This run uses the ASAP7 PDK with modified .lib files. The gates' delay, capacitance and power values were changed, so the results differ from those of the original ASAP7. The other PDK files (.lef, .gds, wire RC) are unchanged.

`config.mk`:
```
export PLATFORM = asap7
export DESIGN_NAME = sbox_share_sched
export DESIGN_NICKNAME = d
export VERILOG_FILES = /design/src/rtl/sbox_share_sched.sv
export SDC_FILE = /design/constraint.sdc
export NUM_CORES = 1
export LEC_CHECK = 0
export BUFFER_PORTS_ARGS = -buffer_cell BUFx2_ASAP7_75t_R
export CAP_MARGIN = 20
export CORE_UTILIZATION = 45
export CORNER = WC
export CTS_CLUSTER_SIZE = 14
export DETAILED_ROUTE_END_ITERATION = 6
export HOLD_SLACK_MARGIN = 2.0
export PLACE_DENSITY = 0.74
export REMOVE_ABC_BUFFERS = 1
export SETUP_SLACK_MARGIN = 40.0
export SLEW_MARGIN = 5
export SYNTH_ARGS = -nofsm -noshare
export SYNTH_HDL_FRONTEND = slang
export SYNTH_SLANG_ARGS = --single-unit
export WC_NLDM_LIB_FILES = /design/modified/asap7sc7p5t_AO_RVT_SS_nldm_211120.lib /design/modified/asap7sc7p5t_INVBUF_RVT_SS_nldm_220122.lib /design/modified/asap7sc7p5t_OA_RVT_SS_nldm_211120.lib /design/modified/asap7sc7p5t_SIMPLE_RVT_SS_nldm_211120.lib /design/modified/asap7sc7p5t_SEQ_RVT_SS_nldm_220123.lib
```
`constraint.sdc`:
```
# times in ps, capacitances in fF
create_clock -name clk -period 265 [get_ports clk]
set_input_delay 26.5 -clock clk [delete_from_list [all_inputs] [get_ports clk]]
set_output_delay 26.5 -clock clk [all_outputs]
set_load 3 [all_outputs]
```
`src/rtl/sbox_share_sched.sv`:
```
// sbox_share_sched
// ----------------
// Shares one external 4-lane (32-bit) combinational S-box bank between the
// round datapath (SubBytes over a 128-bit state, four beats) and key
// expansion (SubWord over one 32-bit word, one beat).
//
// Ports
//   clk, rst            rising-edge clock, synchronous active-high reset
//   st_req/st_in        state job request (level) and 128-bit state
//   st_ack              pulses in the cycle the state job is accepted
//   st_done/st_out      st_done pulses when st_out is valid; st_out held
//   key_req/key_in      key job request (level) and 32-bit word
//   key_ack             pulses in the cycle the key job is accepted
//   key_done/key_out    key_done pulses when key_out is valid; key_out held
//   sb_in/sb_out        to / from the shared S-box lanes (31:24 = lane 0)
//   busy                high whenever the scheduler is not IDLE
//
// Parameters
//   KEY_PRIO  tie-break from IDLE: 1 grants key, 0 grants state
//   ST_BEATS  beats per state job, must be 4
//
// Optional build macro: SBOX_SHARE_KEY_INTERLEAVE_EN
//   When defined, a pending key job may be slotted into the middle of a
//   state job (once per state job); the key word then lives in its own
//   register so the state work register is left intact.
module sbox_share_sched #(
    parameter int KEY_PRIO = 1,
    parameter int ST_BEATS = 4
) (
    input  logic         clk,
    input  logic         rst,
    input  logic         st_req,
    input  logic [127:0] st_in,
    output logic         st_ack,
    output logic         st_done,
    output logic [127:0] st_out,
    input  logic         key_req,
    input  logic [31:0]  key_in,
    output logic         key_ack,
    output logic         key_done,
    output logic [31:0]  key_out,
    output logic [31:0]  sb_in,
    input  logic [31:0]  sb_out,
    output logic         busy
);

    generate
        if (ST_BEATS != 4) begin : g_bad_beats
            $error("sbox_share_sched: ST_BEATS must be 4");
        end
    endgenerate

    localparam logic [1:0] LAST_BEAT = 2'd3;

    typedef enum logic [2:0] {
        IDLE,
        ST_BEAT,
        KEY_BEAT,
        DONE_ST,
        DONE_KEY
    } state_t;

    state_t       state_reg, state_next;
    logic [1:0]   cnt_reg, cnt_next;
    logic [127:0] work_reg;
    logic [95:0]  res_reg;        // words 0..2 of the state result in flight
    logic [127:0] st_out_reg;
    logic [31:0]  key_out_reg;
    logic [31:0]  work_words [4];
    logic [31:0]  key_word;
    logic         arb_en;
    logic         prefer_key;
    logic         grant_st;
    logic         grant_key;

    // Word 0 is the most significant word of the state.
    genvar gi;
    generate
        for (gi = 0; gi < 4; gi++) begin : g_words
            assign work_words[gi] = work_reg[127 - 32*gi -: 32];
        end
    endgenerate

`ifdef SBOX_SHARE_KEY_INTERLEAVE_EN
    logic [31:0] key_work_reg;
    logic        il_used_reg;     // this state job already hosted a key job
    logic        il_active_reg;   // current key job was slotted mid-state
    assign key_word = key_work_reg;
`else
    assign key_word = work_reg[31:0];
`endif

    always_comb begin
        state_next = state_reg;
        cnt_next   = cnt_reg;
        arb_en     = 1'b0;
        prefer_key = (KEY_PRIO != 0);
        grant_st   = 1'b0;
        grant_key  = 1'b0;
        sb_in      = 32'd0;

        case (state_reg)
            IDLE: begin
                arb_en = 1'b1;
            end
            ST_BEAT: begin
                sb_in    = work_words[cnt_reg];
                cnt_next = cnt_reg + 2'd1;
                if (cnt_reg == LAST_BEAT) begin
                    state_next = DONE_ST;
                end
`ifdef SBOX_SHARE_KEY_INTERLEAVE_EN
                else if (key_req && !il_used_reg) begin
                    // cnt still advances, so the resume point is saved in cnt_reg
                    grant_key  = 1'b1;
                    state_next = KEY_BEAT;
                end
`endif
            end
            KEY_BEAT: begin
                sb_in      = key_word;
                state_next = DONE_KEY;
            end
            DONE_ST: begin
                // Just-served state loses a tie so key cannot starve.
                state_next = IDLE;
                arb_en     = 1'b1;
                prefer_key = 1'b1;
            end
            DONE_KEY: begin
                state_next = IDLE;
                arb_en     = 1'b1;
                prefer_key = 1'b0;
`ifdef SBOX_SHARE_KEY_INTERLEAVE_EN
                if (il_active_reg) begin
                    state_next = ST_BEAT;
                    arb_en     = 1'b0;
                end
`endif
            end
            default: begin
                state_next = IDLE;
            end
        endcase

        if (arb_en) begin
            if (st_req && key_req) begin
                grant_key = prefer_key;
                grant_st  = !prefer_key;
            end else begin
                grant_key = key_req;
                grant_st  = st_req;
            end
        end

        if (grant_st) begin
            state_next = ST_BEAT;
            cnt_next   = 2'd0;
        end else if (grant_key) begin
            state_next = KEY_BEAT;
        end
    end

    always_ff @(posedge clk) begin
        if (rst) begin
            state_reg   <= IDLE;
            cnt_reg     <= 2'd0;
            work_reg    <= 128'd0;
            res_reg     <= 96'd0;
            st_out_reg  <= 128'd0;
            key_out_reg <= 32'd0;
        end else begin
            state_reg <= state_next;
            cnt_reg   <= cnt_next;
            if (grant_st) begin
                work_reg <= st_in;
            end
`ifndef SBOX_SHARE_KEY_INTERLEAVE_EN
            if (grant_key) begin
                work_reg[31:0] <= key_in;
            end
`endif
            if (state_reg == ST_BEAT) begin
                case (cnt_reg)
                    2'd0:    res_reg[95:64] <= sb_out;
                    2'd1:    res_reg[63:32] <= sb_out;
                    2'd2:    res_reg[31:0]  <= sb_out;
                    default: st_out_reg     <= {res_reg, sb_out};
                endcase
            end
            if (state_reg == KEY_BEAT) begin
                key_out_reg <= sb_out;
            end
        end
    end

`ifdef SBOX_SHARE_KEY_INTERLEAVE_EN
    always_ff @(posedge clk) begin
        if (rst) begin
            key_work_reg  <= 32'd0;
            il_used_reg   <= 1'b0;
            il_active_reg <= 1'b0;
        end else begin
            if (grant_key) begin
                key_work_reg <= key_in;
            end
            if (grant_st) begin
                il_used_reg <= 1'b0;
            end else if (grant_key && state_reg == ST_BEAT) begin
                il_used_reg   <= 1'b1;
                il_active_reg <= 1'b1;
            end
            if (state_reg == DONE_KEY) begin
                il_active_reg <= 1'b0;
            end
        end
    end
`endif

    // Acks come straight from arbitration; masked while reset is applied.
    assign st_ack   = grant_st & ~rst;
    assign key_ack  = grant_key & ~rst;
    assign st_done  = (state_reg == DONE_ST);
    assign key_done = (state_reg == DONE_KEY);
    assign st_out   = st_out_reg;
    assign key_out  = key_out_reg;
    assign busy     = (state_reg != IDLE);

endmodule

```
`asap7_excerpts/config.mk`:
```
# From asap7/config.mk (excerpt)
# A value set with ?= is a default, which the design's own settings replace.
export DONT_USE_CELLS          = *x1p*_ASAP7* *xp*_ASAP7*
export DONT_USE_CELLS          += SDF* ICG*
export IO_PLACER_H             ?= M4
export IO_PLACER_V             ?= M5
export PLACE_DENSITY ?= 0.60
export MIN_ROUTING_LAYER       ?= M2
export MIN_CLK_ROUTING_LAYER   ?= M4
export MAX_ROUTING_LAYER       ?= M7
```
`asap7_excerpts/tech.lef`:
```
# From asap7/lef/asap7_tech_1x_201209.lef (excerpt)
LAYER M2
  TYPE ROUTING ;
  DIRECTION HORIZONTAL ;
  WIDTH 0.018 ;
  PITCH 0.045 0.036 ;
END M2
LAYER M3
  TYPE ROUTING ;
  DIRECTION VERTICAL ;
  PITCH 0.036 ;
  WIDTH 0.018 ;
END M3
LAYER M4
  TYPE ROUTING ;
  DIRECTION HORIZONTAL ;
  PITCH 0.048 ;
  WIDTH 0.024 ;
END M4
LAYER M5
  TYPE ROUTING ;
  DIRECTION VERTICAL ;
  PITCH 0.048 ;
  WIDTH 0.024 ;
END M5
LAYER M6
  TYPE ROUTING ;
  DIRECTION HORIZONTAL ;
  PITCH 0.064 ;
  WIDTH 0.032 ;
END M6
LAYER M7
  TYPE ROUTING ;
  DIRECTION VERTICAL ;
  PITCH 0.064 ;
  WIDTH 0.032 ;
  TYPE ROUTING ;
  DIRECTION VERTICAL ;
END M7
# From asap7/lef/asap7sc7p5t_28_R_1x_220121a.lef (excerpt)
SITE asap7sc7p5t
  CLASS CORE ;
  SIZE 0.054 BY 0.270 ;
END asap7sc7p5t
```
`asap7_excerpts/setRC.tcl`:
```
# From asap7/setRC.tcl (excerpt)
# Resistance in kohm and capacitance in fF, per um of wire. Final timing uses extracted values instead.
set_layer_rc -layer M2 -resistance 4.62311E-02 -capacitance 1.84542E-01
set_layer_rc -layer M3 -resistance 3.63251E-02 -capacitance 1.53955E-01
set_layer_rc -layer M4 -resistance 2.03083E-02 -capacitance 1.89434E-01
set_layer_rc -layer M5 -resistance 1.93005E-02 -capacitance 1.71593E-01
set_layer_rc -layer M6 -resistance 1.18619E-02 -capacitance 1.76146E-01
set_layer_rc -layer M7 -resistance 1.25311E-02 -capacitance 1.47030E-01
set_wire_rc -signal -resistance 3.23151E-02 -capacitance 1.73323E-01
set_wire_rc -clock -resistance 5.13971E-02 -capacitance 1.44549E-01
```
`asap7_excerpts/modified/cells.lib`:
```
/* modified .lib (not the original values) */
/* An excerpt, not the whole library; the values are the modified ones that the flow read. Cells:
   for some kinds of gate, the type with the most instances after synthesis (run 1). It also covers
   part of the worst setup path after synthesis (run 1). Some of that path's arcs have their delay
   table, with only the index points near the path's slews and loads. The other tables are samples,
   cut to their first index points. All files have the units and conditions of the first. Other
   cells, attributes and tables are omitted. */
/* /design/modified/asap7sc7p5t_AO_RVT_SS_nldm_211120.lib (modified) */
library (asap7sc7p5t_AO_RVT_SS_nldm_211120) {
  delay_model : table_lookup;
  capacitive_load_unit (1,ff);
  leakage_power_unit : "1pW";
  time_unit : "1ps";
  voltage_unit : "1V";
  nom_voltage : 0.63;
  lu_table_template (delay_template_7x7_x1) {
    variable_1 : input_net_transition;
    variable_2 : total_output_net_capacitance;
  }
  cell (AO22x1_ASAP7_75t_R) {
    area : 0.13122;
    leakage_power () {
      value : 1449.72;
    }
    pin (Y) {
      direction : output;
      function : "(A1 * A2) + (B1 * B2)";
      timing () {
        related_pin : "A1";
        timing_sense : positive_unate;
        timing_type : combinational;
        cell_rise (delay_template_7x7_x1) {
          index_1 ("5, 10, 20");
          index_2 ("0.72, 1.44");
          values ( \
            "19.013, 22.5543", \
            "19.8592, 23.4001", \
            "21.4728, 25.0099" \
          );
        }
      }
    }
    pin (A1) {
      direction : input;
      capacitance : 0.350889;
      rise_capacitance : 0.350889;
      fall_capacitance : 0.349477;
    }
    pin (A2) {
      direction : input;
      capacitance : 0.384486;
      rise_capacitance : 0.382087;
      fall_capacitance : 0.384486;
    }
    pin (B1) {
      direction : input;
      capacitance : 0.373508;
      rise_capacitance : 0.373508;
      fall_capacitance : 0.368676;
    }
    pin (B2) {
      direction : input;
      capacitance : 0.399335;
      rise_capacitance : 0.399335;
      fall_capacitance : 0.39915;
    }
  }
}
/* /design/modified/asap7sc7p5t_INVBUF_RVT_SS_nldm_220122.lib (modified) */
library (asap7sc7p5t_INVBUF_RVT_SS_nldm_211120) {
  lu_table_template (delay_template_7x7_x1) {
    variable_1 : input_net_transition;
    variable_2 : total_output_net_capacitance;
  }
  cell (BUFx2_ASAP7_75t_R) {
    area : 0.0729;
    leakage_power () {
      value : 1188.12;
    }
    pin (Y) {
      direction : output;
      function : "A";
    }
    pin (A) {
      direction : input;
      capacitance : 0.471045;
      rise_capacitance : 0.471045;
      fall_capacitance : 0.470929;
    }
  }
  cell (BUFx4f_ASAP7_75t_R) {
    area : 0.11664;
    pin (Y) {
      direction : output;
      function : "A";
      timing () {
        related_pin : "A";
        timing_sense : positive_unate;
        timing_type : combinational;
        cell_rise (delay_template_7x7_x1) {
          index_1 ("10, 20, 40, 80");
          index_2 ("2.88, 5.76");
          values ( \
            "15.7358, 19.0448", \
            "18.1182, 21.4208", \
            "22.3299, 25.632", \
            "28.3392, 31.7497" \
          );
        }
      }
    }
    pin (A) {
      direction : input;
      capacitance : 0.882209;
      rise_capacitance : 0.882209;
      fall_capacitance : 0.88147;
    }
  }
  cell (BUFx6f_ASAP7_75t_R) {
    area : 0.1458;
    pin (Y) {
      direction : output;
      function : "A";
      timing () {
        related_pin : "A";
        timing_sense : positive_unate;
        timing_type : combinational;
        cell_fall (delay_template_7x7_x1) {
          index_1 ("10, 20");
          index_2 ("2.88, 5.76, 11.52, 23.04");
          values ( \
            "15.9548, 18.0452, 21.5629, 27.8659", \
            "18.1492, 20.2813, 23.838, 30.135" \
          );
        }
      }
    }
    pin (A) {
      direction : input;
      capacitance : 1.04089;
      rise_capacitance : 1.04089;
      fall_capacitance : 1.03976;
    }
  }
  cell (INVx1_ASAP7_75t_R) {
    area : 0.04374;
    leakage_power () {
      value : 551.583;
    }
    pin (Y) {
      direction : output;
      function : "!A";
    }
    pin (A) {
      direction : input;
      capacitance : 0.451437;
      rise_capacitance : 0.451437;
      fall_capacitance : 0.450927;
    }
  }
  cell (INVx2_ASAP7_75t_R) {
    area : 0.05832;
    pin (Y) {
      direction : output;
      function : "!A";
      timing () {
        related_pin : "A";
        timing_sense : negative_unate;
        timing_type : combinational;
        cell_fall (delay_template_7x7_x1) {
          index_1 ("10, 20");
          index_2 ("1.44, 2.88, 5.76");
          values ( \
            "7.1922, 9.88053, 15.2306", \
            "9.62844, 12.7649, 18.0965" \
          );
        }
      }
    }
    pin (A) {
      direction : input;
      capacitance : 0.865301;
      rise_capacitance : 0.865301;
      fall_capacitance : 0.863967;
    }
  }
}
/* /design/modified/asap7sc7p5t_OA_RVT_SS_nldm_211120.lib (modified) */
library (asap7sc7p5t_OA_RVT_SS_nldm_211120) {
  lu_table_template (delay_template_7x7_x1) {
    variable_1 : input_net_transition;
    variable_2 : total_output_net_capacitance;
  }
  power_lut_template (power_template_7x7_x1) {
    variable_1 : input_transition_time;
    variable_2 : total_output_net_capacitance;
  }
  cell (OA211x2_ASAP7_75t_R) {
    area : 0.11664;
    leakage_power () {
      value : 1638.65;
    }
    pin (Y) {
      direction : output;
      function : "(A1 * B * C) + (A2 * B * C)";
      internal_power () {
        related_pin : "C";
        when : "(!A1 * A2 * B)";
        rise_power (power_template_7x7_x1) {
          index_1 ("5, 10, 20");
          index_2 ("1.44, 2.88");
          values ( \
            "0.0793122, 0.0813907", \
            "0.0789393, 0.0810238", \
            "0.0782826, 0.0805327" \
          );
        }
      }
    }
    pin (A1) {
      direction : input;
      capacitance : 0.538496;
      rise_capacitance : 0.535564;
      fall_capacitance : 0.538496;
    }
    pin (A2) {
      direction : input;
      capacitance : 0.57287;
      rise_capacitance : 0.57287;
      fall_capacitance : 0.572334;
    }
    pin (B) {
      direction : input;
      capacitance : 0.434281;
      rise_capacitance : 0.434281;
      fall_capacitance : 0.428323;
    }
    pin (C) {
      direction : input;
      capacitance : 0.446436;
      rise_capacitance : 0.446436;
      fall_capacitance : 0.43824;
    }
  }
  cell (OAI21x1_ASAP7_75t_R) {
    area : 0.11664;
    pin (Y) {
      direction : output;
      function : "(!A1 * !A2) + (!B)";
      timing () {
        related_pin : "A2";
        timing_sense : negative_unate;
        timing_type : combinational;
        cell_rise (delay_template_7x7_x1) {
          index_1 ("10, 20");
          index_2 ("1.44, 2.88, 5.76");
          values ( \
            "14.277, 20.5339, 32.96", \
            "16.0195, 22.2491, 34.7388" \
          );
        }
      }
    }
    pin (A1) {
      direction : input;
      capacitance : 1.22361;
      rise_capacitance : 1.22361;
      fall_capacitance : 1.21199;
    }
    pin (A2) {
      direction : input;
      capacitance : 1.0405;
      rise_capacitance : 1.0405;
      fall_capacitance : 1.03827;
    }
    pin (B) {
      direction : input;
      capacitance : 1.3894;
      rise_capacitance : 1.3883;
      fall_capacitance : 1.3894;
    }
  }
}
/* /design/modified/asap7sc7p5t_SIMPLE_RVT_SS_nldm_211120.lib (modified) */
library (asap7sc7p5t_SIMPLE_RVT_SS_nldm_211120) {
  lu_table_template (delay_template_7x7_x1) {
    variable_1 : input_net_transition;
    variable_2 : total_output_net_capacitance;
  }
  power_lut_template (power_template_7x7_x1) {
    variable_1 : input_transition_time;
    variable_2 : total_output_net_capacitance;
  }
  cell (AND2x2_ASAP7_75t_R) {
    area : 0.08748;
    leakage_power () {
      value : 1535.75;
    }
    pin (Y) {
      direction : output;
      function : "(A * B)";
      timing () {
        related_pin : "A";
        timing_sense : positive_unate;
        timing_type : combinational;
        cell_rise (delay_template_7x7_x1) {
          index_1 ("5, 10, 20");
          index_2 ("1.44, 2.88");
          values ( \
            "17.2823, 20.7476", \
            "18.1532, 21.6168", \
            "19.7531, 23.2059" \
          );
        }
      }
    }
    pin (A) {
      direction : input;
      capacitance : 0.469871;
      rise_capacitance : 0.469871;
      fall_capacitance : 0.459012;
    }
    pin (B) {
      direction : input;
      capacitance : 0.514907;
      rise_capacitance : 0.514382;
      fall_capacitance : 0.514907;
    }
  }
  cell (NAND2x1_ASAP7_75t_R) {
    area : 0.08748;
    leakage_power () {
      value : 887.313;
    }
    pin (Y) {
      direction : output;
      function : "(!A) + (!B)";
      timing () {
        related_pin : "A";
        timing_sense : negative_unate;
        timing_type : combinational;
        cell_rise (delay_template_7x7_x1) {
          index_1 ("5, 10");
          index_2 ("0.72, 1.44, 2.88");
          values ( \
            "11.6241, 15.3099, 22.5263", \
            "12.9009, 16.6184, 23.8647" \
          );
        }
      }
      internal_power () {
        related_pin : "B";
        rise_power (power_template_7x7_x1) {
          index_1 ("5, 10");
          index_2 ("0.72, 1.44");
          values ( \
            "0.113029, 0.116564", \
            "0.108387, 0.112813" \
          );
        }
      }
    }
    pin (A) {
      direction : input;
      capacitance : 0.73067;
      rise_capacitance : 0.73067;
      fall_capacitance : 0.705012;
    }
    pin (B) {
      direction : input;
      capacitance : 0.730311;
      rise_capacitance : 0.730238;
      fall_capacitance : 0.730311;
    }
  }
  cell (NOR2x2_ASAP7_75t_R) {
    area : 0.1458;
    leakage_power () {
      value : 2326.35;
    }
    pin (Y) {
      direction : output;
      function : "(!A * !B)";
      timing () {
        related_pin : "A";
        timing_sense : negative_unate;
        timing_type : combinational;
        cell_rise (delay_template_7x7_x1) {
          index_1 ("5, 10");
          index_2 ("1.44, 2.88, 5.76");
          values ( \
            "13.8125, 18.4854, 27.7118", \
            "15.4182, 20.1236, 29.3845" \
          );
        }
      }
    }
    pin (A) {
      direction : input;
      capacitance : 1.46621;
      rise_capacitance : 1.42442;
      fall_capacitance : 1.46621;
    }
    pin (B) {
      direction : input;
      capacitance : 1.56105;
      rise_capacitance : 1.56105;
      fall_capacitance : 1.55901;
    }
  }
  cell (OR2x2_ASAP7_75t_R) {
    area : 0.08748;
    pin (Y) {
      direction : output;
      function : "(A) + (B)";
      timing () {
        related_pin : "B";
        timing_sense : positive_unate;
        timing_type : combinational;
        cell_fall (delay_template_7x7_x1) {
          index_1 ("10, 20, 40");
          index_2 ("1.44, 2.88, 5.76");
          values ( \
            "29.1371, 33.3669, 40.3408", \
            "31.4239, 35.6637, 42.6389", \
            "36.4793, 40.6856, 47.6239" \
          );
        }
      }
    }
    pin (A) {
      direction : input;
      capacitance : 0.501416;
      rise_capacitance : 0.492522;
      fall_capacitance : 0.501416;
    }
    pin (B) {
      direction : input;
      capacitance : 0.51603;
      rise_capacitance : 0.51603;
      fall_capacitance : 0.514964;
    }
  }
  cell (OR3x1_ASAP7_75t_R) {
    area : 0.08748;
    leakage_power () {
      value : 576.835;
    }
    pin (Y) {
      direction : output;
      function : "(A) + (B) + (C)";
    }
    pin (A) {
      direction : input;
      capacitance : 0.58213;
      rise_capacitance : 0.58213;
      fall_capacitance : 0.581345;
    }
    pin (B) {
      direction : input;
      capacitance : 0.541557;
      rise_capacitance : 0.534568;
      fall_capacitance : 0.541557;
    }
    pin (C) {
      direction : input;
      capacitance : 0.542109;
      rise_capacitance : 0.532639;
      fall_capacitance : 0.542109;
    }
  }
  cell (OR4x1_ASAP7_75t_R) {
    area : 0.10206;
    pin (Y) {
      direction : output;
      function : "(A) + (B) + (C) + (D)";
      timing () {
        related_pin : "C";
        timing_sense : positive_unate;
        timing_type : combinational;
        cell_fall (delay_template_7x7_x1) {
          index_1 ("5, 10, 20");
          index_2 ("0.72, 1.44, 2.88");
          values ( \
            "45.2227, 50.3466, 58.5365", \
            "46.0337, 51.1482, 59.3253", \
            "47.5475, 52.6562, 60.8359" \
          );
        }
      }
    }
    pin (A) {
      direction : input;
      capacitance : 0.587227;
      rise_capacitance : 0.587227;
      fall_capacitance : 0.58424;
    }
    pin (B) {
      direction : input;
      capacitance : 0.540473;
      rise_capacitance : 0.53369;
      fall_capacitance : 0.540473;
    }
    pin (C) {
      direction : input;
      capacitance : 0.536204;
      rise_capacitance : 0.527824;
      fall_capacitance : 0.536204;
    }
    pin (D) {
      direction : input;
      capacitance : 0.556443;
      rise_capacitance : 0.546208;
      fall_capacitance : 0.556443;
    }
  }
}
/* /design/modified/asap7sc7p5t_SEQ_RVT_SS_nldm_220123.lib (modified) */
library (asap7sc7p5t_SEQ_RVT_SS_nldm_220123) {
  lu_table_template (delay_template_7x7) {
    variable_1 : input_net_transition;
    variable_2 : total_output_net_capacitance;
  }
  power_lut_template (passive_power_template_7x1) {
    variable_1 : input_transition_time;
  }
  cell (DFFHQNx1_ASAP7_75t_R) {
    area : 0.2916;
    leakage_power () {
      value : 2298.22;
    }
    pin (QN) {
      direction : output;
      function : "IQN";
      timing () {
        related_pin : "CLK";
        timing_sense : non_unate;
        timing_type : rising_edge;
        cell_rise (delay_template_7x7) {
          index_1 ("5, 10");
          index_2 ("0.72, 1.44");
          values ( \
            "48.9144, 54.3396", \
            "50.1974, 55.6189" \
          );
        }
      }
    }
    pin (CLK) {
      direction : input;
      capacitance : 0.397508;
      rise_capacitance : 0.397445;
      fall_capacitance : 0.397508;
      internal_power () {
        when : "(!D * !QN)";
        fall_power (passive_power_template_7x1) {
          index_1 ("5, 10, 20");
          values ( \
            "0.275294, 0.274011, 0.271512" \
          );
        }
      }
    }
    pin (D) {
      direction : input;
      capacitance : 0.467006;
      rise_capacitance : 0.467006;
      fall_capacitance : 0.461605;
    }
    ff (IQN,IQNN) {
      clocked_on : "CLK";
      next_state : "!D";
    }
  }
}
```
# results with the modified .lib
# Use of the excerpt's cells after synthesis (run 1)
[synth_cells_by_type] cell_type="DFFHQNx1" count=389 area_um2=113.432
[synth_cells_by_type] cell_type="OA211x2" count=289 area_um2=33.709
[synth_cells_by_type] cell_type="INVx1" count=265 area_um2=11.591
[synth_cells_by_type] cell_type="NAND2x1" count=262 area_um2=22.920
[synth_cells_by_type] cell_type="BUFx2" count=124 area_um2=9.040
[synth_cells_by_type] cell_type="AO22x1" count=97 area_um2=12.728
[synth_cells_by_type] cell_type="AND2x2" count=42 area_um2=3.674
[synth_cells_by_type] cell_type="OR3x1" count=36 area_um2=3.149
[synth_cells_by_type] cell_type="OAI21x1" count=24 area_um2=2.799
[synth_cells_by_type] cell_type="BUFx6f" count=5 area_um2=0.729
[synth_cells_by_type] cell_type="OR4x1" count=5 area_um2=0.510
[synth_cells_by_type] cell_type="OR2x2" count=3 area_um2=0.262
[synth_cells_by_type] cell_type="INVx2" count=3 area_um2=0.175
[synth_cells_by_type] cell_type="NOR2x2" count=2 area_um2=0.292
[synth_cells_by_type] cell_type="BUFx4f" count=1 area_um2=0.117
[synth_cells_by_type] cell_type="other types (10)" count=120 area_um2=13.472
[synth_cells_by_type] cell_type="all cells" count=1667 area_um2=228.600

# Slew, load and delay along the worst setup path after synthesis (run 1)
# Ideal clock, no wire load.
[synth_launch] path_type="register -> output" launch_clock_arrival_ps=0.0
[synth_arcs] cell_type="DFFHQNx1" arc="CLK->QN" edge_in_out="rise->rise" input_slew_ps=0.0 load_fF=0.88 arc_delay_ps=48.9 t_out_ps=48.9
[synth_arcs] cell_type="BUFx4f" arc="A->Y" edge_in_out="rise->rise" input_slew_ps=21.7 load_fF=5.53 arc_delay_ps=21.5 t_out_ps=70.4
[synth_arcs] cell_type="INVx2" arc="A->Y" edge_in_out="rise->fall" input_slew_ps=16.2 load_fF=4.28 arc_delay_ps=14.3 t_out_ps=84.6
[synth_arcs] cell_type="OR4x1" arc="C->Y" edge_in_out="fall->fall" input_slew_ps=18.3 load_fF=0.55 arc_delay_ps=46.1 t_out_ps=130.7
[synth_arcs] cell_type="BUFx3" arc="A->Y" edge_in_out="fall->fall" input_slew_ps=16.7 load_fF=6.20 arc_delay_ps=24.4 t_out_ps=155.0
[synth_arcs] cell_type="OR2x2" arc="B->Y" edge_in_out="fall->fall" input_slew_ps=17.5 load_fF=0.55 arc_delay_ps=28.2 t_out_ps=183.3
[synth_arcs] cell_type="BUFx3" arc="A->Y" edge_in_out="fall->fall" input_slew_ps=10.7 load_fF=4.74 arc_delay_ps=21.2 t_out_ps=204.5
[synth_arcs] cell_type="BUFx3" arc="A->Y" edge_in_out="fall->fall" input_slew_ps=14.6 load_fF=6.48 arc_delay_ps=24.2 t_out_ps=228.7
[synth_arcs] cell_type="BUFx6f" arc="A->Y" edge_in_out="fall->fall" input_slew_ps=18.1 load_fF=10.38 arc_delay_ps=22.7 t_out_ps=251.4
[synth_arcs] cell_type="OAI21x1" arc="A2->Y" edge_in_out="fall->rise" input_slew_ps=15.5 load_fF=3.00 arc_delay_ps=22.0 t_out_ps=273.4
[synth_capture] t_arrival_ps=273.4 t_required_ps=238.5 slack_ps=-34.9

# results with the modified .lib
==> flow_summary.yaml, run 1 <==
place:
  io_buffers: 392
  placedCellCount: 2180
  globalplace.congestion: 0.5614
  dp_slack_ps: -16.00
  hpwlAfterDp_um: 3792
global_route:
  grt_max_degree: 72
  grt_pass1_wl_um: 10200
  grt_pass1_vias: 18650
  grt_use_total_pct: 12.91
  gr-total-overflow: 0
clock_network:
  htree_levels: 1
  clock_path_buffers: 3
  clock-sinks: 389
  cts_tree: "built"
  clk-insertion-delay-late_ps: 83
  cts_buffers: 31
  cts.clk_slew.worst_paths_ps: 11
  cts_root_buf: "BUFx8"
synth:
  async_reset_ff_share_pct: 0
  yosysSeqAreaShare_pct: 49.62
  yosysWarnings: 1
  syn-cell-area_um2: 228.6
  synth_top_area_share_pct: 49.62
  synth_top_cells_by_count: "DFFHQNx1, OA211x2, INVx1"
  ys.flop_type: "DFFHQNx1"
  yosys.cell_types.count: 25
  synth_cells: 1667
  yosysMostFrequentCell: "DFFHQNx1"
  synthTopCellsByArea: "DFFHQNx1, OA211x2, NAND2x1"
  yosysTopAreaCell: "DFFHQNx1"
  synth.avg_cell_area_um2: 0.1371
  synth_seq_cells: 389
die:
  die_w_um: 24.54
  fp.coreArea_um2: 503.4
  die_h_um: 24.54
  start_util_pct: 45.41
  fp-row-count: 83
  die_area_um2: 602.1
  ios: 393
drt:
  wl_m3_um: 3472
  vias: 20534
  drtIter0Drc: 572
  via_per_inst: 7.352
  m4WireLength_um: 880
  drtAntennaViolNets: 0
  dr.pass1.iters: 4
  routed_wl_um: 7017
  post-route-drc-count: 0
  wl_m2_um: 2356
  wire_per_inst_um: 2.512
sta:
  final-hold-violation-count: 0
  period_needed_ps: 368.0
  worst_slew_pin_slew_ps: 119.8
  fin_crit_sh_pct: 138.9
  max_freq_mhz: 2717
  skew_ps: 8.604
  slew_headroom_pct: 62.56
  setup_slack_ps: -103.0
  slew_violations: 0
  setup_viol: 407
  rsz0062_at_grt: "true"
setup_path:
  crit_path_cell_trace: "BUFx3 -> OR4x1 -> AO21x2 -> BUFx6f -> OA222x2 -> OAI21x1 -> BUFx3"
  crit_required_ps: 239
  worstPathMaxFanout: 5
  end_kind: "output pin"
  cp_top_family: "compound AO/OA/AOI/OAI gates"
  start_kind: "register"
  crit_slowest_cell: "DFFHQNx1"
  worstSetupPathType: "reg2out"
  path_buf_inv: 3
  cpPeakStageDelay_ps: 60
  arrival_ps: 341
  crit_top_cell: "BUFx3"
run_status:
  violations: "negative setup slack"
  status: "finished with violations"
final_layout:
  layout.cells.non_filler: 2793
  nNetsFinal: 2812
  syn2layout_area_growth_pct: 47.24
  antenna_cells: 0
  drive_above_1_share_pct: 61.17
power_and_ir_drop:
  ir_worst_vdd_uv: 4844
  leakage_nw: 3699
  cellPowerDensity_nw_per_um2: 8289
job:
  max_cap_violations: 0
hold_path:
  hold_class: "in2reg"
[stage by stage]
stage	setup TNS, ps	hold slack, ps	total power [mW]	cell area (um2)	utilization [%]
after floorplan	-239122	32.86	1.447	217.6	-
after global placement	-2194	48.37	1.612	262.0	52.05
after detailed placement	-2842	48.65	1.618	262.0	52.05
after CTS	-13680	-2.604	2.679	321.6	63.89
after global routing	-20688	3.377	2.871	336.6	66.86
final	-17933	8.122	2.790	336.6	66.86
[cells by family after synthesis]
kind of cell,count (synthesis),share of synthesized area [%]
AND/OR/NAND/NOR,357,13.76
flip-flops,389,49.62
buffers and inverters,411,9.969
AO/OA/AOI/OAI,510,26.65
[cell type report]
cell class | count | area (um2)
clock buffers | 31 | 9.506
clock inverters | 13 | 0.5978
fillers | 1905 | 166.8
inverters | 268 | 11.90
multi-input cells | 867 | 98.98
flip-flops and latches | 389 | 113.4
well taps | 166 | 4.841
repair buffers | 1059 | 97.32
[what timing repair did]
item | 4_1_cts | 5_1_grt
setup buffers | 37 | 22
hold buffers | 459 | 2
endpoints found under the setup margin | 424 | 425
pin swaps | 41 | 31
hold endpoints to repair | 279 | 1
cloned | 29 | 20
resized for setup | 220 | 214
[worst min-delay path, stage by stage]
cell	delay (ps)
BUFx2	14
BUFx2	16
AND2x2	16
OA211x2	31
[layout by cell type (no fill, tap or decap), types with 6 or more instances in the layout]
cell	n
OA211x2	289
OA222x2	15
OR3x1	36
AO22x2	20
BUFx2	816
OA21x2	13
BUFx12f	66
AO21x1	45
BUFx6f	78
NAND2x2	103
DFFHQNx1	388
AO22x1	77
BUFx3	91
NAND2x1	159
BUFx16f	29
AND2x2	40
OAI21x1	24
OAI22x1	6
OA22x2	17
INVx1	272
[power breakdown]
part,switching [mW],leakage (nW),internal (mW)
Clock,0.447,135,0.491
Combinational,0.408,2830,0.385
Sequential,0.0869,736,0.969
[per-layer routing]
| metal | part of all wire, % | up-vias | GRT usage [%] |
|---|---|---|---|
| M2 | 34 | 10863 | 28.85 |
| M5 | 4.4 | 2 | 3.303 |
| M3 | 49 | 1853 | 26.82 |
| M7 | 0 | - | 0 |
| M1 | - | 7516 | - |
| M6 | 0 | 0 | 0 |
| M4 | 13 | 300 | 3.834 |
[worst paths after layout]
path,from,endpoint,cells after the start,slack (ps)
worst min register to register,work_reg[60]$_SDFFE_PP0P_,work_reg[60]$_SDFFE_PP0P_,2,64
worst max-delay path,cnt_reg[0]$_SDFFE_PP0P_,sb_in[21],7,-103
worst max register to register,state_reg[2]$_SDFFE_PP0P_,work_reg[27]$_SDFFE_PP0P_,11,-77
worst min-delay path,st_in[2],work_reg[2]$_SDFFE_PP0P_,4,8
Power figures use the tool's default switching activity.
==> run 2, diff against run 1 <==
BUFFER_PORTS_ARGS = unset   (was -buffer_cell BUFx2_ASAP7_75t_R)
DONT_BUFFER_PORTS = 1   (was unset)
PLACE_DENSITY = 0.66   (was 0.74)
# results with the modified .lib
==> flow_summary.yaml, run 2 (synthesized netlist as in run 1, its figures left out) <==
final_layout:
  drive_above_1_share_pct: 59.22
  final_cell_mix: "BUFx2, DFFHQNx1, OA211x2, INVx1, NAND2x1"
  final_common_cell: "BUFx2"
  antenna_cells: 0
  syn2layout_area_growth_pct: 42.90
  fillCellCount: 1880
  nNetsFinal: 2630
drt:
  via_per_inst: 7.660
  drtIter0Drc: 492
  dr.pass1.iters: 4
  drtAntennaViolNets: 0
  routed_wl_um: 7286
  post-route-drc-count: 0
  wire_per_inst_um: 2.791
  vias: 20000
global_route:
  grt_use_total_pct: 11.75
  grt_max_degree: 81
  grt_pass1_wl_um: 9172
  gr-total-overflow: 0
  grt_pass1_vias: 16280
setup_path:
  end_kind: "output pin"
  worstSetupPathType: "reg2out"
  worstPathMaxFanout: 6
  start_kind: "register"
  crit_required_ps: 239
  arrival_ps: 335
clock_network:
  clock-sinks: 389
  cts_root_buf: "BUFx8"
  htree_levels: 1
  clock_path_buffers: 3
  cts_buffers: 31
  clk-insertion-delay-late_ps: 90
  cts.clk_slew.worst_paths_ps: 12
  cts_tree: "built"
sta:
  setup_viol: 422
  max_freq_mhz: 2767
  fin_tns_setup_ps: -13961
  worst_slew_pin_slew_ps: 136.0
  final-hold-violation-count: 0
  fin_crit_sh_pct: 136.4
  holdWs_ps: 4.384
  setup_slack_ps: -96.35
  rsz0062_at_grt: "true"
  slew_violations: 0
  period_needed_ps: 361.4
  skew_ps: 13.37
  slew_headroom_pct: 57.50
die:
  ios: 393
  fp-row-count: 83
  start_util_pct: 45.41
  die_area_um2: 602.1
  fp.coreArea_um2: 503.4
  die_h_um: 24.54
  die_w_um: 24.54
power_and_ir_drop:
  design_power_total_mw: 2.819
  ir_worst_vdd_uv: 5283
  leakage_nw: 3528
  cellPowerDensity_nw_per_um2: 8629
place:
  globalplace.congestion: 0.5806
  hpwlAfterDp_um: 3697
  dp_slack_ps: -5.911
  io_buffers: 0
job:
  max_cap_violations: 0
run_status:
  status: "finished with violations"
  violations: "negative setup slack"
hold_path:
  hold_class: "in2reg"
run 2: cell types whose count changed in the layout (fill, tap and decap cells not counted), sizes merged:
cell / previous run / this run
BUF: 1090 / 908
run 2: path summary, 6_finish.rpt:
| check | start | depth (start not counted) | slack [ps] | endpoint |
|---|---|---|---|---|
| max | state_reg[2]$_SDFFE_PP0P_ | 8 | -96 | sb_in[6] |
| min | st_in[17] | 4 | 4 | work_reg[17]$_SDFFE_PP0P_ |
| max reg2reg | state_reg[1]$_SDFFE_PP0P_ | 11 | -45 | st_out[64]$_SDFFE_PP0P_ |
| min reg2reg | work_reg[126]$_SDFFE_PP0P_ | 2 | 65 | work_reg[126]$_SDFFE_PP0P_ |
run 2: repair_timing:
item                       in CTS  in global routing
setup endpoints to repair     425                425
gates cloned                   31                 20
setup buffers                  30                 35
hold buffers                  384                261
hold endpoints to repair      297                129
gates resized for setup       219                206
pin swaps                      35                 29
run 2: final cells by class:
| type | instances | area [um2] | area share, % |
|---|---|---|---|
| Sequential cell | 389 | 113.4 | 34.73 |
| Multi-Input combinational cell | 867 | 99.09 | 30.33 |
| Timing Repair Buffer | 877 | 87.31 | 26.73 |
| Inverter | 268 | 11.90 | 3.642 |
| Clock buffer | 31 | 9.506 | 2.910 |
| Tap cell | 166 | 4.841 | 1.482 |
| Clock inverter | 13 | 0.5978 | 0.1830 |
run 2: per-layer routing:
metal | vias up | track usage, % | wire, um
M2 | 10456 | 26.16 | 2355
M4 | 391 | 4.813 | 1047
M6 | 2 | 0 | 1
M3 | 1994 | 23.62 | 3506
M7 | - | 0 | 12
M1 | 7152 | - | -
M5 | 5 | 2.799 | 362
run 2: report_power, final:
part | leakage [nW] | internal (mW) | switching [mW]
clock | 135 | 0.492 | 0.454
combinational | 2660 | 0.395 | 0.417
sequential | 736 | 0.969 | 0.0895
total | 3530 | 1.86 | 0.960
run 2: metrics by stage:
| stage | instances | utilization [%] | instance area, um2 |
|---|---|---|---|
| 3_3_place_gp | 1806 | 46.84 | 235.8 |
| 6_report | 2611 | 64.89 | 326.7 |
| 2_1_floorplan | 1524 | - | 217.6 |
| 5_1_grt | 2611 | 64.89 | 326.7 |
| 3_5_place_dp | 1806 | 46.84 | 235.8 |
| 4_1_cts | 2295 | 58.02 | 292.1 |
run 2: critical path: stages, from the launching register on:
cell and delay, ps:
DFFHQNx1 58, BUFx3 20, NAND2x2 9, OR4x1 56, BUFx6f 23, BUFx6f 18
OA22x2 26, OA21x2 20, OAI21x1 15
==> run 3, diff against run 2 <==
PLACE_DENSITY = 0.71   (was 0.66)
# results with the modified .lib
==> flow_summary.yaml, run 3 (synthesized netlist as in run 1, its figures left out) <==
run_status:
  status: "finished with violations"
  violations: "negative setup slack"
die:
  die_area_um2: 602.1
  die_w_um: 24.54
  ios: 393
  die_h_um: 24.54
  start_util_pct: 45.41
  fp.coreArea_um2: 503.4
  fp-row-count: 83
drt:
  post-route-drc-count: 0
  via_per_inst: 7.655
  dr.pass1.iters: 4
  drtIter0Drc: 429
  drtAntennaViolNets: 0
  routed_wl_um: 7210
  wire_per_inst_um: 2.775
  vias: 19888
place:
  placed_area_um2: 234.3
  globalplace.congestion: 0.5715
  hpwlAfterDp_um: 3621
  dp_slack_ps: -11.22
  io_buffers: 0
sta:
  skew_ps: 9.310
  worst_slew_pin_slew_ps: 110.6
  fin_crit_sh_pct: 137.5
  rsz0062_at_grt: "true"
  setup_viol: 381
  setup_slack_ps: -99.34
  fin_tns_setup_ps: -14221
  slew_headroom_pct: 65.43
  max_freq_mhz: 2745
  period_needed_ps: 364.3
  final-hold-violation-count: 0
  slew_violations: 0
setup_path:
  worstSetupPathType: "reg2out"
  arrival_ps: 338
  end_kind: "output pin"
  start_kind: "register"
  crit_required_ps: 239
  worstPathMaxFanout: 8
global_route:
  grt_pass1_vias: 16373
  grt_use_total_pct: 11.88
  gr-total-overflow: 0
  grt_pass1_wl_um: 9289
  grt_max_degree: 82
clock_network:
  cts_root_buf: "BUFx8"
  clock_path_buffers: 3
  cts_buffers: 31
  clk-insertion-delay-late_ps: 83
  clock-sinks: 389
  cts.clk_slew.worst_paths_ps: 14
  cts_tree: "built"
  htree_levels: 1
final_layout:
  fin_util_pct: 65.10
  antenna_cells: 0
  nNetsFinal: 2617
  syn2layout_area_growth_pct: 43.36
  stdcell_area_um2: 327.7
  final_common_cell: "BUFx2"
  drive_above_1_share_pct: 59.58
  final_cell_mix: "BUFx2, DFFHQNx1, OA211x2, INVx1, NAND2x1"
hold_path:
  hold_class: "in2reg"
job:
  max_cap_violations: 0
power_and_ir_drop:
  ir_worst_vdd_uv: 5002
  leakage_nw: 3548
  cellPowerDensity_nw_per_um2: 8682
run 3: timing repair:
action	4_1_cts	5_1_grt
setup buffers	48	31
setup endpoints to repair	424	425
resized for setup	264	220
hold buffers	386	239
pin swaps	17	96
cloned	41	16
endpoints found under the hold margin	293	132
run 3: layer usage:
| layer | track usage, % | wire, um | up-vias |
|---|---|---|---|
| M5 | 2.931 | 327 | 6 |
| M2 | 26.30 | 2304 | 10491 |
| M1 | - | - | 7126 |
| M6 | 0 | 2 | 4 |
| M3 | 24.00 | 3535 | 1929 |
| M4 | 4.788 | 1034 | 332 |
| M7 | 0 | 7 | - |
run 3: final timing paths:
kind | from | endpoint | slack [ps] | cells after the start
max reg2reg | cnt_reg[0]$_SDFFE_PP0P_ | st_out[55]$_SDFFE_PP0P_ | -66 | 11
min reg2reg | work_reg[119]$_SDFFE_PP0P_ | work_reg[119]$_SDFFE_PP0P_ | 64 | 2
min | sb_out[21] | st_out[21]$_SDFFE_PP0P_ | 6 | 4
max | cnt_reg[0]$_SDFFE_PP0P_ | sb_in[26] | -99 | 6
run 3: cell type report:
type,count,area [um2]
fillers,1820,175.7
inverters,268,11.94
flip-flops and latches,389,113.4
well taps,166,4.841
multi-input cells,867,100.4
repair buffers,864,86.96
clock buffers,31,9.506
clock inverters,13,0.5978
run 3: power breakdown:
part           leakage (nW)  internal (mW)  switching (mW)
clock network           135          0.491           0.449
registers               736          0.969          0.0940
logic                  2680          0.413           0.425
total                  3550           1.87           0.969
run 3: critical path: stages, from the launching register on:
cell and delay (ps):
DFFHQNx1 66, BUFx3 22, OR4x1 50, OR2x2 37, BUFx6f 21, BUFx3 24
OAI21x1 27
run 3: metrics by stage:
stage,instances,power [mW],hold slack (ps)
detailed placement,1793,1.556,33.13
global route,2598,2.924,1.713
CTS,2312,2.662,-40.28
floorplan,1524,1.447,32.86
global placement,1793,1.551,32.95
finish,2598,2.845,6.242
